**src/rtl/beam_sum_accumulator.sv**
```systemverilog
// rtl/beam_sum_accumulator.sv - saturating accumulator summing NUM_CH signed channel samples into one beam sample
//
// Ports:
//   clk       clock, all state changes on the rising edge
//   rst       synchronous active-high reset
//   inData    signed channel sample (WIDTH bits)
//   inValid   inData valid this cycle
//   inReady   block accepts inData this cycle (high only while collecting)
//   outData   saturated beam sum (WIDTH bits)
//   outValid  outData/outOvf valid, held until taken
//   outReady  downstream accepts outData this cycle
//   outOvf    at least one add in this beam saturated
//   chIdx     index of the next channel expected, 0..NUM_CH-1
module beam_sum_accumulator #(
    parameter int WIDTH  = 16,
    parameter int NUM_CH = 8
) (
    input  logic             clk,
    input  logic             rst,
    input  logic [WIDTH-1:0] inData,
    input  logic             inValid,
    output logic             inReady,
    output logic [WIDTH-1:0] outData,
    output logic             outValid,
    input  logic             outReady,
    output logic             outOvf,
    output logic [7:0]       chIdx
);

    localparam logic [1:0] S_ACCUM = 2'd0;
    localparam logic [1:0] S_HOLD  = 2'd1;

    localparam logic [WIDTH-1:0] POS_RAIL = {1'b0, {(WIDTH-1){1'b1}}};
    localparam logic [WIDTH-1:0] NEG_RAIL = {1'b1, {(WIDTH-1){1'b0}}};
    localparam logic [7:0]       LAST_CH  = 8'(NUM_CH - 1);

    logic [1:0]       r_state;
    logic [1:0]       w_next_state;
    logic [WIDTH-1:0] r_acc;
    logic             r_sticky;
    logic [7:0]       r_ch_idx;
    logic [WIDTH-1:0] r_out_data;
    logic             r_out_valid;
    logic             r_out_ovf;

    logic             w_accept;
    logic             w_taken;
    logic             w_last;
    logic [WIDTH-1:0] w_a;
    logic [WIDTH-1:0] w_sum;
    logic             w_ovf;
    logic [WIDTH-1:0] w_result;
    logic             w_sticky;

    assign w_accept = inValid && inReady;
    assign w_taken  = r_out_valid && outReady;
    assign w_last   = (r_ch_idx == LAST_CH);

    // Channel 0 starts a new beam, so the previous beam's sum is ignored
    // rather than cleared in a separate cycle.
    assign w_a   = (r_ch_idx == 8'd0) ? '0 : r_acc;
    assign w_sum = w_a + inData;

    // Signed overflow: operands agree in sign but the wrapped sum does not.
    assign w_ovf    = (w_a[WIDTH-1] == inData[WIDTH-1]) && (w_sum[WIDTH-1] != w_a[WIDTH-1]);
    assign w_result = w_ovf ? (inData[WIDTH-1] ? NEG_RAIL : POS_RAIL) : w_sum;
    assign w_sticky = (r_ch_idx == 8'd0) ? w_ovf : (r_sticky | w_ovf);

    // State register
    always_ff @(posedge clk) begin
        if (rst) begin
            r_state <= S_ACCUM;
        end else begin
            r_state <= w_next_state;
        end
    end

    // Next-state logic
    always_comb begin
        w_next_state = r_state;
        case (r_state)
            S_ACCUM: if (w_accept && w_last) w_next_state = S_HOLD;
            S_HOLD:  if (w_taken)            w_next_state = S_ACCUM;
            default:                         w_next_state = S_ACCUM;
        endcase
    end

    // Output logic: readiness depends on state only, never on inValid.
    always_comb begin
        inReady = 1'b0;
        if (r_state == S_ACCUM) inReady = 1'b1;
    end

    // Datapath registers
    always_ff @(posedge clk) begin
        if (rst) begin
            r_acc       <= '0;
            r_sticky    <= 1'b0;
            r_ch_idx    <= 8'd0;
            r_out_data  <= '0;
            r_out_valid <= 1'b0;
            r_out_ovf   <= 1'b0;
        end else begin
            case (r_state)
                S_ACCUM: begin
                    if (w_accept) begin
                        r_acc    <= w_result;
                        r_sticky <= w_sticky;
                        if (w_last) begin
                            r_out_data  <= w_result;
                            r_out_ovf   <= w_sticky;
                            r_out_valid <= 1'b1;
                            r_ch_idx    <= 8'd0;
                        end else begin
                            r_ch_idx <= r_ch_idx + 8'd1;
                        end
                    end
                end
                S_HOLD: begin
                    if (w_taken) r_out_valid <= 1'b0;
                end
                default: begin
                    // Unused encoding: recover to a clean beam start.
                    r_ch_idx    <= 8'd0;
                    r_out_valid <= 1'b0;
                end
            endcase
        end
    end

    assign outData  = r_out_data;
    assign outValid = r_out_valid;
    assign outOvf   = r_out_ovf;
    assign chIdx    = r_ch_idx;

endmodule
```
**config.mk**
```make
export PLATFORM = asap7
export DESIGN_NAME = beam_sum_accumulator
export DESIGN_NICKNAME = d
export VERILOG_FILES = /design/src/rtl/beam_sum_accumulator.sv
export SDC_FILE = /design/constraint.sdc
export NUM_CORES = 1
export LEC_CHECK = 0
export BUFFER_PORTS_ARGS = -buffer_cell BUFx2_ASAP7_75t_R
export CORE_MARGIN = 1
export CORE_UTILIZATION = 60
export CORNER = WC
export CTS_CLUSTER_SIZE = 30
export DETAILED_ROUTE_END_ITERATION = 10
export GPL_TIMING_DRIVEN = 0
export PLACE_DENSITY = 0.83
export SKIP_CTS_REPAIR_TIMING = 1
export SYNTH_ARGS = -nofsm -noshare
export SYNTH_HDL_FRONTEND = slang
export SYNTH_SLANG_ARGS = --single-unit
```
**constraint.sdc**
```tcl
# times in ps, capacitances in fF
create_clock -name clk -period 1689 [get_ports clk]
set_input_delay 253.35 -clock clk [delete_from_list [all_inputs] [get_ports clk]]
set_output_delay 253.35 -clock clk [all_outputs]
set_load 1 [all_outputs]
```
# Yosys cells after proc, flatten, opt, wreduce, memory -nomap -nowiden

Index checks and enable logic that the tools add are counted.
W data, S select, Z words.

Output and inout port bits: 27
ROM bits: 0
Memory bits (writable): 0
Latch bits: 0
Input bits: 20
Bits in registers: 45
Memories kept: 0
Word-level logic and storage cells: 45

Multiplexer cells: 15
Bitwise operators: 2
Equal/unequal tests: 8
Magnitude comparators: 0
Multipliers: 0
Shifts and indexed selects: 0
Add/sub/neg operators: 2
Div/mod/pow operators: 0
Reductions and logical operators: 11

Operators with widths:

| kind                  | count |
|---|---|
| $mux W16              | 3 |
| $add A16 B16 Y16      | 1 |
| $mux W8               | 2 |
| $pmux W8 S2           | 1 |
| $add A8 B1 Y8 const B | 1 |
| $eq A8 B3 Y1 const B  | 1 |
| $logic_not A8 Y1      | 1 |
| $ne A2 B2 Y1 const B  | 4 |
| $reduce_and A2 Y1     | 3 |
| $reduce_and A3 Y1     | 2 |
| $mux W1               | 5 |
| $logic_and A1 B1 Y1   | 4 |
| $mux W2               | 2 |
| $pmux W2 S2           | 1 |
| $eq A2 B1 Y1 const B  | 1 |
| $logic_not A2 Y1      | 1 |
| $pmux W1 S2           | 1 |
| $eq A1 B1 Y1          | 1 |
| $ne A1 B1 Y1          | 1 |
| $not A1 Y1            | 1 |
| $or A1 B1 Y1          | 1 |

# Longest topological paths before layout

Gate-level depths: netlist (run 1).

Depth after elaboration: 7
Mapped depth: 16
Mapped depth without buffers: 13

# Least setup slack after synthesis (run 1)

Ideal clock, no wire load.

Path kind: register to register
Start point: reg r_ch_idx[5] (netlist: chIdx[5])
End point: reg r_out_data[12] (netlist: outData[12])
Cell stages (with the launch flop): 17
Slack: 885.8 ps
Required time: 1680.5 ps
Buffers on the path: 3
Period minus slack after synthesis: 803.2 ps
Data arrival time: 794.7 ps
Library setup time: 8.5 ps
Path through: DFFHQNx1 -> AND5x2 -> NAND2x2 -> BUFx2 -> BUFx2 -> AND2x2 -> FAx1 -> OR2x2 -> AOI211x1 -> AO21x1 -> AO221x1 -> AND3x1 -> OA211x2 -> OR3x1 -> AO21x1 -> AO32x1 -> BUFx2

Cells in the longest elaborated chain, start to end: 6
Elaborated cells between the ends (all ways): 9
Classes of those cells: add/sub: 1; eq/ne: 3; mux: 2; reduce/logical: 3

Ends and longest elaborated chain:

| element                | line | text |
|---|---|---|
| start, declared        | 41   | `logic [7:0] r_ch_idx;` |
| start signal, assigned | 115  | `r_ch_idx <= r_ch_idx + 8'd1;` |
| $logic_not A8 Y1       | 61   | `assign w_a = (r_ch_idx == 8'd0) ? '0 : r_acc;` |
| $mux W16               | 61   |  |
| $add A16 B16 Y16       | 62   | `assign w_sum = w_a + inData;` |
| $ne A1 B1 Y1           | 65   | `assign w_ovf = (w_a[WIDTH-1] == inData[WIDTH-1]) && (w_sum[WIDTH-1] != w_a[WIDTH-1]);` |
| $logic_and A1 B1 Y1    | 65   |  |
| $mux W16               | 66   | `assign w_result = w_ovf ? (inData[WIDTH-1] ? NEG_RAIL : POS_RAIL) : w_sum;` |
| end signal, assigned   | 110  | `r_out_data <= w_result;` |
| end, declared          | 42   | `logic [WIDTH-1:0] r_out_data;` |

Parallel ways exist; a longest one is shown, timed or not.
A chain may end at the register's enable or synchronous reset.

# Final worst setup path (run 1)

Start point: reg r_ch_idx[5] (netlist: chIdx[5])
End point: reg r_acc[12]

Cells in the longest elaborated chain, start to end: 6
Elaborated cells between the ends (all ways): 7
Classes of those cells: add/sub: 1; eq/ne: 2; mux: 2; reduce/logical: 2

Ends and longest elaborated chain:

| element              | line | text |
|---|---|---|
| $logic_not A8 Y1 (*) | 61   |  |
| $mux W16 (*)         | 61   |  |
| $add A16 B16 Y16     | 62   |  |
| $ne A1 B1 Y1         | 65   |  |
| $logic_and A1 B1 Y1  | 65   |  |
| $mux W16 (*)         | 66   |  |
| end signal, assigned | 107  | `r_acc <= w_result;` |
| end, declared        | 39   | `logic [WIDTH-1:0] r_acc;` |

Every way passes the cells marked *; elsewhere a longest branch is shown, timed or not.

==> results of run 1 <==
## cell families after synthesis
group / Yosys count / share of synthesized area [%]
flops: 43 / 22.8
compound gates: 163 / 36.3
xor+xnor: 29 / 8.48
fa+ha+maj: 5 / 1.33
buf+inv: 91 / 10.0
simple gates: 125 / 21.0
## critical path, stage by stage (launching register included)
cell	delay (ps)
DFFHQNx1_ASAP7_75t_R	109
AND5x2_ASAP7_75t_R	99
NAND2x2_ASAP7_75t_R	41
BUFx2_ASAP7_75t_R	58
BUFx2_ASAP7_75t_R	59
AND2x2_ASAP7_75t_R	44
FAx1_ASAP7_75t_R	59
INVx1_ASAP7_75t_R	36
AND2x2_ASAP7_75t_R	38
AO21x1_ASAP7_75t_R	30
AO221x1_ASAP7_75t_R	53
AND3x1_ASAP7_75t_R	39
OA211x2_ASAP7_75t_R	57
OR3x1_ASAP7_75t_R	56
AO21x1_ASAP7_75t_R	39
AO32x1_ASAP7_75t_R	48
BUFx2_ASAP7_75t_R	30
## how the worst min path moves through the flow
stage | end | depth (start not counted)
6_report | outData[4] | 1
5_1_grt | outData[4] | 1
4_1_cts | outData[4] | 1
3_5_place_dp | outData[4] | 1
3_3_place_gp | outData[5] | 1
2_1_floorplan | outData[10] | 1
## where the power goes
| part | switching (mW) | internal [mW] | total [mW] |
|---|---|---|---|
| clock | 0.00785 | 0.00942 | 0.0173 |
| sequential | 0.00146 | 0.0250 | 0.0265 |
| combinational | 0.0124 | 0.0125 | 0.0256 |
| total | 0.0217 | 0.0469 | 0.0694 |
## cell usage in the layout (no fill, tap or decap), types with 2 or more instances in the layout
cell,synthesis,final
OR2x2_ASAP7_75t_R,10,10
AOI221x1_ASAP7_75t_R,9,9
XNOR2x2_ASAP7_75t_R,27,27
NOR2x1_ASAP7_75t_R,17,17
AO21x1_ASAP7_75t_R,35,35
INVx1_ASAP7_75t_R,52,52
MAJx2_ASAP7_75t_R,4,4
OR4x1_ASAP7_75t_R,2,2
OA211x2_ASAP7_75t_R,20,20
XOR2x2_ASAP7_75t_R,2,2
AND2x2_ASAP7_75t_R,45,45
OA21x2_ASAP7_75t_R,41,41
AOI211x1_ASAP7_75t_R,9,9
AOI21x1_ASAP7_75t_R,9,9
DFFHQNx1_ASAP7_75t_R,43,43
AO211x2_ASAP7_75t_R,3,3
BUFx2_ASAP7_75t_R,33,76
OA31x2_ASAP7_75t_R,3,3
AO22x1_ASAP7_75t_R,2,2
AOI22x1_ASAP7_75t_R,6,6
OR3x1_ASAP7_75t_R,9,9
AND3x1_ASAP7_75t_R,11,11
NAND2x1_ASAP7_75t_R,21,21
AO32x1_ASAP7_75t_R,8,8
BUFx6f_ASAP7_75t_R,5,5
AO221x1_ASAP7_75t_R,4,4
OA22x2_ASAP7_75t_R,2,2
OAI21x1_ASAP7_75t_R,9,9
AND4x1_ASAP7_75t_R,5,5
## sequential cells by signal (all words and copies together) (netlist names)
name	count
outOvf	1
r_sticky	1
chIdx	8
outValid	1
outData	16
r_acc	16
## layer usage
| metal | part of all wire [%] | GRT usage, % |
|---|---|---|
| M7 | 0 | 0 |
| M6 | 0 | 0 |
| M5 | 2.8 | 1.94 |
| M4 | 9.8 | 2.38 |
| M3 | 52 | 22.9 |
| M2 | 35 | 22.0 |
## cell type report
cell class              count  area, um2
repair buffers             37       2.70
clock buffers               8       1.08
inverters                  52       2.27
flip-flops and latches     43       12.5
multi-input cells         322       36.8
well taps                  70       2.04
plain buffers              39       3.22
fillers                   493       29.1
==> impl_metrics.xml, run 1 <==
<?xml version="1.0" encoding="UTF-8"?>
<metrics>
  <group name="detailed_routing">
    <metric name="dr.pass1.iters" unit="">4</metric>
    <metric name="detail_route.wirelength.m2" unit="um">395</metric>
    <metric name="route.detailed.vias_per_inst" unit="">7.54</metric>
    <metric name="totalWireLength" unit="mm">1.13</metric>
    <metric name="antenna_left" unit="">0</metric>
    <metric name="drt-wirelength-per-cell" unit="um">1.98</metric>
    <metric name="wl_m4" unit="um">110</metric>
    <metric name="detail_route.drc_violations" unit="">0</metric>
    <metric name="drtIter0Drc" unit="">68</metric>
    <metric name="dr_wl_m3" unit="um">589</metric>
    <metric name="vias" unit="">4308</metric>
  </group>
  <group name="setup_path">
    <metric name="timing.setup.critical_path_class" unit="">reg2reg</metric>
    <metric name="cp-endpoint" unit="">r_acc[12]</metric>
    <metric name="cp_data_required_time" unit="ps">1775</metric>
    <metric name="worst_r2r_startpoint" unit="">chIdx[5]</metric>
    <metric name="r2r.worst_path.cells" unit="">16</metric>
    <metric name="crit_start" unit="">chIdx[5]</metric>
    <metric name="setup.worst_path.start_class" unit="">flop</metric>
    <metric name="critical_path_peak_fanout" unit="">10</metric>
    <metric name="timing.critical_path.arrival" unit="ps">983</metric>
    <metric name="worst-r2r-setup-slack" unit="ps">792</metric>
    <metric name="endpoint_kind" unit="">flop</metric>
    <metric name="critical_path.reg2reg.endpoint" unit="">r_acc[12]</metric>
  </group>
  <group name="timing">
    <metric name="fmax" unit="MHz">1110</metric>
    <metric name="fin_crit_sh" unit="%">53.1</metric>
    <metric name="setup-violations-final" unit="">0</metric>
    <metric name="layout_setup_ws" unit="ps">792</metric>
    <metric name="setup_total_negative_slack" unit="ps">0</metric>
    <metric name="timing_worst_slew_pin_value" unit="ps">111</metric>
    <metric name="hold_viol" unit="">0</metric>
    <metric name="timing_max_transition_violations_final" unit="">0</metric>
    <metric name="period_minus_slack" unit="ps">897</metric>
    <metric name="max_slew_margin" unit="%">65.3</metric>
    <metric name="finalClockSkew" unit="ps">8.30</metric>
    <metric name="rsz0062_at_grt" unit="">false</metric>
    <metric name="timing.hold.ws" unit="ps">89.5</metric>
  </group>
  <group name="global_routing">
    <metric name="track_usage" unit="%">10.2</metric>
    <metric name="grt_pass1_vias" unit="">4037</metric>
    <metric name="grt_max_degree" unit="">14</metric>
    <metric name="globalRoute.totalOverflow" unit="">0</metric>
    <metric name="first_pass_grt_wire_length" unit="mm">1.83</metric>
  </group>
  <group name="clock_tree">
    <metric name="numCtsBuffers" unit="">5</metric>
    <metric name="htree_num_levels" unit="">2</metric>
    <metric name="root_buffer" unit="">BUFx2_ASAP7_75t_R</metric>
    <metric name="buffers_from_clock_root_to_sink_at_most" unit="">2</metric>
    <metric name="cts.reportedPaths.clkPinSlew" unit="ps">62</metric>
    <metric name="clk_latency" unit="ps">83</metric>
    <metric name="cts_tree" unit="">built</metric>
    <metric name="clock_sinks" unit="">43</metric>
  </group>
  <group name="place">
    <metric name="post_dp_cell_area" unit="um2">59.6</metric>
    <metric name="place.port_buffers" unit="">37</metric>
    <metric name="gp_routability_congestion" unit="">0.579</metric>
    <metric name="placedCellCount" unit="">563</metric>
    <metric name="dp_worst_setup_slack" unit="ps">815</metric>
    <metric name="dpl.hpwl" unit="um">879</metric>
  </group>
  <group name="die">
    <metric name="io_pins" unit="">47</metric>
    <metric name="fp.coreArea" unit="um2">89.8</metric>
    <metric name="floorplan.initialDensity" unit="%">61.1</metric>
    <metric name="die_area" unit="um2">134</metric>
    <metric name="placement_rows" unit="">35</metric>
    <metric name="chipWidth" unit="um">11.6</metric>
    <metric name="height_of_the_die" unit="um">11.6</metric>
  </group>
  <group name="min_path">
    <metric name="hold_path_class" unit="">reg2reg</metric>
    <metric name="timing.hold.worst.start" unit="">outData[4]</metric>
  </group>
  <group name="power">
    <metric name="power.density_cell_area" unit="nW/um2">1140</metric>
    <metric name="vdd_drop_max" unit="uV">529</metric>
    <metric name="p_leak" unit="nW">786</metric>
    <metric name="total_power" unit="mW">0.0694</metric>
  </group>
  <group name="cells_and_area">
    <metric name="nNetsFinal" unit="">521</metric>
    <metric name="layout-area-overhead-vs-synth" unit="%">10.6</metric>
    <metric name="post-route-cell-area" unit="um2">60.7</metric>
    <metric name="final_core_util" unit="%">67.6</metric>
    <metric name="antenna-diode-count" unit="">0</metric>
    <metric name="drive_gt1_share" unit="%">49.3</metric>
    <metric name="final_cell_count_no_fill" unit="">571</metric>
  </group>
  <group name="synth">
    <metric name="synth.ff_latch_count" unit="">43</metric>
    <metric name="mappedNetlistArea" unit="um2">54.9</metric>
    <metric name="post_synth_num_cell_types" unit="">39</metric>
    <metric name="seq_area_frac_synth" unit="%">22.8</metric>
    <metric name="synth_top_flop_cell" unit="">DFFHQNx1_ASAP7_75t_R</metric>
    <metric name="post-synth-top-area-cell" unit="">DFFHQNx1_ASAP7_75t_R</metric>
    <metric name="async_flop_share" unit="%">0</metric>
    <metric name="post-synth-top-area-fraction" unit="%">22.8</metric>
    <metric name="synth_nets" unit="">477</metric>
    <metric name="postSynthCellCount" unit="">456</metric>
    <metric name="yosys-top-cells-count" unit="">52 x INVx1_ASAP7_75t_R, 45 x AND2x2_ASAP7_75t_R, 43 x DFFHQNx1_ASAP7_75t_R</metric>
    <metric name="post-synth-top-count-cell" unit="">INVx1_ASAP7_75t_R</metric>
    <metric name="avgSynthCellArea" unit="um2">0.120</metric>
    <metric name="synth-warning-count" unit="">1</metric>
    <metric name="netlist_top_cells_area" unit="">DFFHQNx1_ASAP7_75t_R 23%, XNOR2x2_ASAP7_75t_R 7.9%, OA21x2_ASAP7_75t_R 7.6%</metric>
  </group>
  <group name="run">
    <metric name="maxCapViolations" unit="">0</metric>
  </group>
  <group name="run_status">
    <metric name="run_status" unit="">finished, final reports clean</metric>
  </group>
</metrics>
Note: power is estimated with default switching activity, not from simulation.
==> run 2: changes to the inputs <==
==> constraint.sdc (replaced) <==
# times in ps, capacitances in fF
create_clock -name clk -period 902 [get_ports clk]
set_input_delay 135.3 -clock clk [delete_from_list [all_inputs] [get_ports clk]]
set_output_delay 135.3 -clock clk [all_outputs]
set_load 1 [all_outputs]
==> impl_metrics.xml, run 2 (synthesized netlist as in run 1, its figures left out) <==
<?xml version="1.0" encoding="UTF-8"?>
<metrics>
  <group name="timing">
    <metric name="fin_crit_sh" unit="%">94.4</metric>
    <metric name="setup_total_negative_slack" unit="ps">0</metric>
    <metric name="hold_viol" unit="">0</metric>
    <metric name="layout_setup_ws" unit="ps">50.6</metric>
    <metric name="setup-violations-final" unit="">0</metric>
    <metric name="rsz0062_at_grt" unit="">false</metric>
    <metric name="period_minus_slack" unit="ps">851</metric>
    <metric name="finalClockSkew" unit="ps">8.18</metric>
    <metric name="timing_worst_slew_pin_value" unit="ps">105</metric>
    <metric name="max_slew_margin" unit="%">67.1</metric>
    <metric name="fmax" unit="MHz">1170</metric>
    <metric name="timing_max_transition_violations_final" unit="">0</metric>
  </group>
  <group name="power">
    <metric name="pwr-share-clk" unit="%">25.0</metric>
    <metric name="p_leak" unit="nW">794</metric>
    <metric name="total_power" unit="mW">0.129</metric>
    <metric name="switchingPower" unit="mW">0.0407</metric>
    <metric name="power.density_cell_area" unit="nW/um2">2120</metric>
    <metric name="power.switching_fraction" unit="%">31.4</metric>
    <metric name="p_comb_share" unit="%">36.6</metric>
    <metric name="seq_power_share" unit="%">38.4</metric>
    <metric name="vdd_drop_max" unit="uV">979</metric>
    <metric name="internal_power" unit="mW">0.0878</metric>
  </group>
  <group name="global_routing">
    <metric name="globalRoute.totalOverflow" unit="">0</metric>
    <metric name="grt_pass1_vias" unit="">4037</metric>
    <metric name="first_pass_grt_wire_length" unit="mm">1.83</metric>
    <metric name="track_usage" unit="%">10.2</metric>
    <metric name="grt_max_degree" unit="">14</metric>
  </group>
  <group name="detailed_routing">
    <metric name="route.detailed.vias_per_inst" unit="">7.51</metric>
    <metric name="dr.pass1.iters" unit="">4</metric>
    <metric name="drtIter0Drc" unit="">72</metric>
    <metric name="drt-wirelength-per-cell" unit="um">1.96</metric>
    <metric name="detail_route.drc_violations" unit="">0</metric>
    <metric name="vias" unit="">4326</metric>
    <metric name="totalWireLength" unit="mm">1.13</metric>
    <metric name="antenna_left" unit="">0</metric>
  </group>
  <group name="cells_and_area">
    <metric name="nNetsFinal" unit="">526</metric>
    <metric name="mostFrequentLayoutCell" unit="">BUFx2_ASAP7_75t_R</metric>
    <metric name="drive_gt1_share" unit="%">49.8</metric>
    <metric name="layout-area-overhead-vs-synth" unit="%">11.3</metric>
    <metric name="final_cell_count_no_fill" unit="">576</metric>
    <metric name="fill_cells" unit="">485</metric>
    <metric name="final_core_util" unit="%">68.0</metric>
    <metric name="antenna-diode-count" unit="">0</metric>
    <metric name="mostFrequentLayoutCells" unit="">81 x BUFx2_ASAP7_75t_R, 52 x INVx1_ASAP7_75t_R, 45 x AND2x2_ASAP7_75t_R</metric>
  </group>
  <group name="min_path">
    <metric name="timing.hold.worst.start" unit="">outReady</metric>
    <metric name="hold_depth" unit="">3</metric>
    <metric name="min_to" unit="">outValid</metric>
    <metric name="hold_path_class" unit="">in2reg</metric>
  </group>
  <group name="setup_path">
    <metric name="worst_r2r_startpoint" unit="">chIdx[7]</metric>
    <metric name="endpoint_kind" unit="">flop</metric>
    <metric name="r2r.worst_path.cells" unit="">16</metric>
    <metric name="cp_data_required_time" unit="ps">989</metric>
    <metric name="timing.critical_path.arrival" unit="ps">938</metric>
    <metric name="critical_path.reg2reg.endpoint" unit="">r_acc[12]</metric>
    <metric name="setup.worst_path.start_class" unit="">flop</metric>
    <metric name="worst-r2r-setup-slack" unit="ps">51</metric>
    <metric name="critical_path_peak_fanout" unit="">10</metric>
    <metric name="timing.setup.critical_path_class" unit="">reg2reg</metric>
    <metric name="crit_start" unit="">chIdx[7]</metric>
  </group>
  <group name="place">
    <metric name="place.port_buffers" unit="">37</metric>
    <metric name="dpl.hpwl" unit="um">879</metric>
    <metric name="dp_worst_setup_slack" unit="ps">28.5</metric>
    <metric name="gp_routability_congestion" unit="">0.579</metric>
    <metric name="placedCellCount" unit="">563</metric>
  </group>
  <group name="die">
    <metric name="floorplan.initialDensity" unit="%">61.1</metric>
    <metric name="fp.coreArea" unit="um2">89.8</metric>
    <metric name="io_pins" unit="">47</metric>
    <metric name="die_area" unit="um2">134</metric>
    <metric name="height_of_the_die" unit="um">11.6</metric>
    <metric name="placement_rows" unit="">35</metric>
    <metric name="chipWidth" unit="um">11.6</metric>
  </group>
  <group name="clock_tree">
    <metric name="cts_tree" unit="">built</metric>
    <metric name="htree_num_levels" unit="">2</metric>
    <metric name="clock_sinks" unit="">43</metric>
    <metric name="numCtsBuffers" unit="">5</metric>
    <metric name="root_buffer" unit="">BUFx2_ASAP7_75t_R</metric>
    <metric name="buffers_from_clock_root_to_sink_at_most" unit="">2</metric>
    <metric name="clk_latency" unit="ps">84</metric>
    <metric name="cts.reportedPaths.clkPinSlew" unit="ps">63</metric>
  </group>
  <group name="run">
    <metric name="maxCapViolations" unit="">0</metric>
  </group>
  <group name="run_status">
    <metric name="run_status" unit="">finished, final reports clean</metric>
  </group>
</metrics>
[run 2: worst max path at each step]
stage / to
after floorplan: outData[12]
after global placement: outData[12]
after detailed placement: r_acc[12]
after global routing: r_acc[12]
after CTS: r_acc[12]
final: r_acc[12]
[run 2: layout make-up]
cell class	instances	area, um2	area share, %
Tap cell	70	2.04	3.34
Multi-Input combinational cell	322	36.8	60.3
Timing Repair Buffer	42	3.06	5.01
Clock buffer	8	1.08	1.77
Buffer	39	3.22	5.28
Sequential cell	43	12.5	20.5
Inverter	52	2.27	3.72
[run 2: per-stage QoR]
step	area [um2]	hold slack, ps
floorplan	54.9	86.0
global placement	59.6	89.0
detailed placement	59.6	90.1
CTS	60.7	84.5
global route	61.1	82.3
finish	61.1	84.8
[run 2: critical path: stages (launching register included)]
cell	delay (ps)
DFFHQNx1_ASAP7_75t_R	102
AND5x2_ASAP7_75t_R	75
NAND2x2_ASAP7_75t_R	31
BUFx2_ASAP7_75t_R	55
BUFx2_ASAP7_75t_R	59
AND2x2_ASAP7_75t_R	45
FAx1_ASAP7_75t_R	58
OR2x2_ASAP7_75t_R	51
AOI211x1_ASAP7_75t_R	15
AO21x1_ASAP7_75t_R	38
AO221x1_ASAP7_75t_R	53
AND3x1_ASAP7_75t_R	39
OA211x2_ASAP7_75t_R	57
OR3x1_ASAP7_75t_R	56
AO21x1_ASAP7_75t_R	39
AO32x1_ASAP7_75t_R	48
BUFx2_ASAP7_75t_R	30
[run 2: power by group through the flow]
stage	Combinational (mW)	Clock [mW]	Sequential [mW]
finish	0.0474	0.0323	0.0496
global route	0.0491	0.0337	0.0498
CTS	0.0469	0.0326	0.0496
detailed placement	0.0467	0	0.0514
global placement	0.0462	0	0.0514
floorplan	0.0409	0	0.0510
[run 2: layer usage]
metal	global-route usage (%)	part of all wire (%)	vias up	routed length (um)
M1	-	-	1676	-
M6	0	0	0	0
M3	22.9	52	287	584
M4	2.38	9.9	44	112
M2	22.0	35	2317	399
M7	0	0	-	0
M5	1.94	2.8	2	32
==> run 3: changes to the inputs <==
--- a/config.mk
+++ b/config.mk
@@ -6,13 +6,15 @@
 export NUM_CORES = 1
 export LEC_CHECK = 0
 export BUFFER_PORTS_ARGS = -buffer_cell BUFx2_ASAP7_75t_R
+export CELL_PAD_IN_SITES_DETAIL_PLACEMENT = 1
+export CELL_PAD_IN_SITES_GLOBAL_PLACEMENT = 2
 export CORE_MARGIN = 1
-export CORE_UTILIZATION = 60
+export CORE_UTILIZATION = 38
 export CORNER = WC
 export CTS_CLUSTER_SIZE = 30
 export DETAILED_ROUTE_END_ITERATION = 10
 export GPL_TIMING_DRIVEN = 0
-export PLACE_DENSITY = 0.83
+export PLACE_DENSITY_LB_ADDON = 0.1
 export SKIP_CTS_REPAIR_TIMING = 1
 export SYNTH_ARGS = -nofsm -noshare
 export SYNTH_HDL_FRONTEND = slang
==> impl_metrics.xml, run 3 (synthesized netlist as in run 1, its figures left out) <==
<?xml version="1.0" encoding="UTF-8"?>
<metrics>
  <group name="power">
    <metric name="power.switching_fraction" unit="%">34.3</metric>
    <metric name="power.density_cell_area" unit="nW/um2">2030</metric>
    <metric name="internal_power" unit="mW">0.0807</metric>
    <metric name="p_comb_share" unit="%">38.6</metric>
    <metric name="vdd_drop_max" unit="uV">493</metric>
    <metric name="p_leak" unit="nW">783</metric>
    <metric name="switchingPower" unit="mW">0.0426</metric>
    <metric name="seq_power_share" unit="%">40.0</metric>
    <metric name="total_power" unit="mW">0.124</metric>
    <metric name="pwr-share-clk" unit="%">21.4</metric>
  </group>
  <group name="timing">
    <metric name="rsz0062_at_grt" unit="">false</metric>
    <metric name="timing_max_transition_violations_final" unit="">0</metric>
    <metric name="period_minus_slack" unit="ps">859</metric>
    <metric name="setup_total_negative_slack" unit="ps">0</metric>
    <metric name="fin_crit_sh" unit="%">95.2</metric>
    <metric name="finalClockSkew" unit="ps">6.35</metric>
    <metric name="hold_viol" unit="">0</metric>
    <metric name="fmax" unit="MHz">1160</metric>
    <metric name="timing_worst_slew_pin_value" unit="ps">105</metric>
    <metric name="layout_setup_ws" unit="ps">43.5</metric>
    <metric name="setup-violations-final" unit="">0</metric>
    <metric name="max_slew_margin" unit="%">67.0</metric>
  </group>
  <group name="setup_path">
    <metric name="buffering_stage_count_on_the_worst_path_with_inverters_included" unit="">3</metric>
    <metric name="cp_data_required_time" unit="ps">986</metric>
    <metric name="crit_path_top_delay_cell" unit="">DFFHQNx1_ASAP7_75t_R</metric>
    <metric name="endpoint_kind" unit="">flop</metric>
    <metric name="timing.critical_path.arrival" unit="ps">943</metric>
    <metric name="timing.setup.critical_path_class" unit="">reg2reg</metric>
    <metric name="critical_path.max_stage_delay" unit="ps">101</metric>
    <metric name="critical-path-top-delay-family" unit="">simple AND/OR/NAND/NOR gates</metric>
    <metric name="timing.critical_path.mode_cell" unit="">BUFx2_ASAP7_75t_R</metric>
    <metric name="critical_path_peak_fanout" unit="">10</metric>
    <metric name="setup.worst_path.start_class" unit="">flop</metric>
    <metric name="path_cells" unit="">AND5x2 &gt; NAND2x2 &gt; BUFx2 &gt; BUFx2 &gt; AND2x2 &gt; FAx1 &gt; OR2x2 &gt; AOI211x1 &gt; AO21x1 &gt; AO221x1 &gt; AND3x1 &gt; OA211x2 &gt; OR3x1 &gt; AO21x1 &gt; AO32x1 &gt; BUFx2</metric>
  </group>
  <group name="place">
    <metric name="dp_worst_setup_slack" unit="ps">8.12</metric>
    <metric name="post_dp_cell_area" unit="um2">60.1</metric>
    <metric name="dpl.hpwl" unit="mm">1.04</metric>
    <metric name="placedCellCount" unit="">581</metric>
    <metric name="gp_routability_congestion" unit="">0.543</metric>
    <metric name="place.port_buffers" unit="">37</metric>
  </group>
  <group name="die">
    <metric name="die_area" unit="um2">196</metric>
    <metric name="io_pins" unit="">47</metric>
    <metric name="floorplan.initialDensity" unit="%">38.5</metric>
    <metric name="fp.coreArea" unit="um2">142</metric>
    <metric name="chipWidth" unit="um">14.0</metric>
    <metric name="height_of_the_die" unit="um">14.0</metric>
    <metric name="placement_rows" unit="">44</metric>
  </group>
  <group name="clock_tree">
    <metric name="cts_tree" unit="">built</metric>
    <metric name="root_buffer" unit="">BUFx4_ASAP7_75t_R</metric>
    <metric name="htree_num_levels" unit="">2</metric>
    <metric name="clock_sinks" unit="">43</metric>
    <metric name="numCtsBuffers" unit="">5</metric>
    <metric name="cts.reportedPaths.clkPinSlew" unit="ps">42</metric>
    <metric name="clk_latency" unit="ps">86</metric>
    <metric name="buffers_from_clock_root_to_sink_at_most" unit="">2</metric>
  </group>
  <group name="detailed_routing">
    <metric name="detail_route.drc_violations" unit="">0</metric>
    <metric name="vias" unit="">4230</metric>
    <metric name="dr.pass1.iters" unit="">3</metric>
    <metric name="route.detailed.vias_per_inst" unit="">7.16</metric>
    <metric name="drtIter0Drc" unit="">98</metric>
    <metric name="drt-wirelength-per-cell" unit="um">2.24</metric>
    <metric name="totalWireLength" unit="mm">1.33</metric>
    <metric name="antenna_left" unit="">0</metric>
  </group>
  <group name="cells_and_area">
    <metric name="mostFrequentLayoutCells" unit="">72 x BUFx2_ASAP7_75t_R, 52 x INVx1_ASAP7_75t_R, 45 x AND2x2_ASAP7_75t_R</metric>
    <metric name="layout-area-overhead-vs-synth" unit="%">11.3</metric>
    <metric name="antenna-diode-count" unit="">0</metric>
    <metric name="drive_gt1_share" unit="%">49.5</metric>
    <metric name="nNetsFinal" unit="">523</metric>
    <metric name="mostFrequentLayoutCell" unit="">BUFx2_ASAP7_75t_R</metric>
    <metric name="final_cell_count_no_fill" unit="">591</metric>
    <metric name="post-route-cell-area" unit="um2">61.1</metric>
  </group>
  <group name="global_routing">
    <metric name="track_usage" unit="%">8.34</metric>
    <metric name="grt_pass1_vias" unit="">4156</metric>
    <metric name="globalRoute.totalOverflow" unit="">0</metric>
    <metric name="grt_max_degree" unit="">15</metric>
    <metric name="first_pass_grt_wire_length" unit="mm">2.06</metric>
  </group>
  <group name="min_path">
    <metric name="hold_path_class" unit="">in2reg</metric>
  </group>
  <group name="run">
    <metric name="maxCapViolations" unit="">0</metric>
  </group>
  <group name="run_status">
    <metric name="run_status" unit="">finished, final reports clean</metric>
  </group>
</metrics>
[run 3: cell count changes in the layout (fill, tap and decap cells not counted), sizes merged]
cell / previous run / this run
BUF: 89 / 84
INV: 52 / 54
[run 3: layout make-up]
class,count,area (um2)
fill,989,81.3
buffer,39,3.22
timing repair buffer,39,2.84
inverter,52,2.27
clock inverter,2,0.190
tap,88,2.57
clock buffer,6,0.627
multi-input combinational,322,36.8
sequential,43,12.5
[run 3: final timing paths]
path | start | end | slack, ps | cells past startpoint
max | chIdx[7] | outData[12] | 43 | 16
min | outReady | outValid | 87 | 3
min reg2reg | outData[10] | outData[10] | 90 | 1
max reg2reg | chIdx[7] | outData[12] | 43 | 16
[run 3: power groups by stage]
stage / Clock, mW / Combinational (mW) / Sequential, mW
finish: 0.0265 / 0.0479 / 0.0497
global route: 0.0288 / 0.0501 / 0.0499
CTS: 0.0272 / 0.0480 / 0.0497
detailed placement: 0 / 0.0478 / 0.0516
global placement: 0 / 0.0476 / 0.0515
floorplan: 0 / 0.0409 / 0.0510
[run 3: routing by layer]
layer  wire length (um)  vias up  track usage [%]
M1                    -     1669                -
M2                  560     2398             18.1
M3                  677      126             18.0
M4                   52       37             1.89
M5                   36        0             2.14
M6                    0        0                0
M7                    0        -                0
[run 3: worst register-to-register path: stages (launching register included)]
cell                  delay, ps
DFFHQNx1_ASAP7_75t_R        101
AND5x2_ASAP7_75t_R           77
NAND2x2_ASAP7_75t_R          33
BUFx2_ASAP7_75t_R            56
BUFx2_ASAP7_75t_R            60
AND2x2_ASAP7_75t_R           47
FAx1_ASAP7_75t_R             57
OR2x2_ASAP7_75t_R            50
AOI211x1_ASAP7_75t_R         15
AO21x1_ASAP7_75t_R           37
AO221x1_ASAP7_75t_R          54
AND3x1_ASAP7_75t_R           40
OA211x2_ASAP7_75t_R          58
OR3x1_ASAP7_75t_R            55
AO21x1_ASAP7_75t_R           39
AO32x1_ASAP7_75t_R           48
BUFx2_ASAP7_75t_R            30
[run 3: through the flow]
stage	util (%)	hold WS [ps]
floorplan	-	86.0
global placement	42.2	89.3
detailed placement	42.2	88.2
CTS	42.8	84.9
global route	42.9	80.4
finish	42.9	87.2
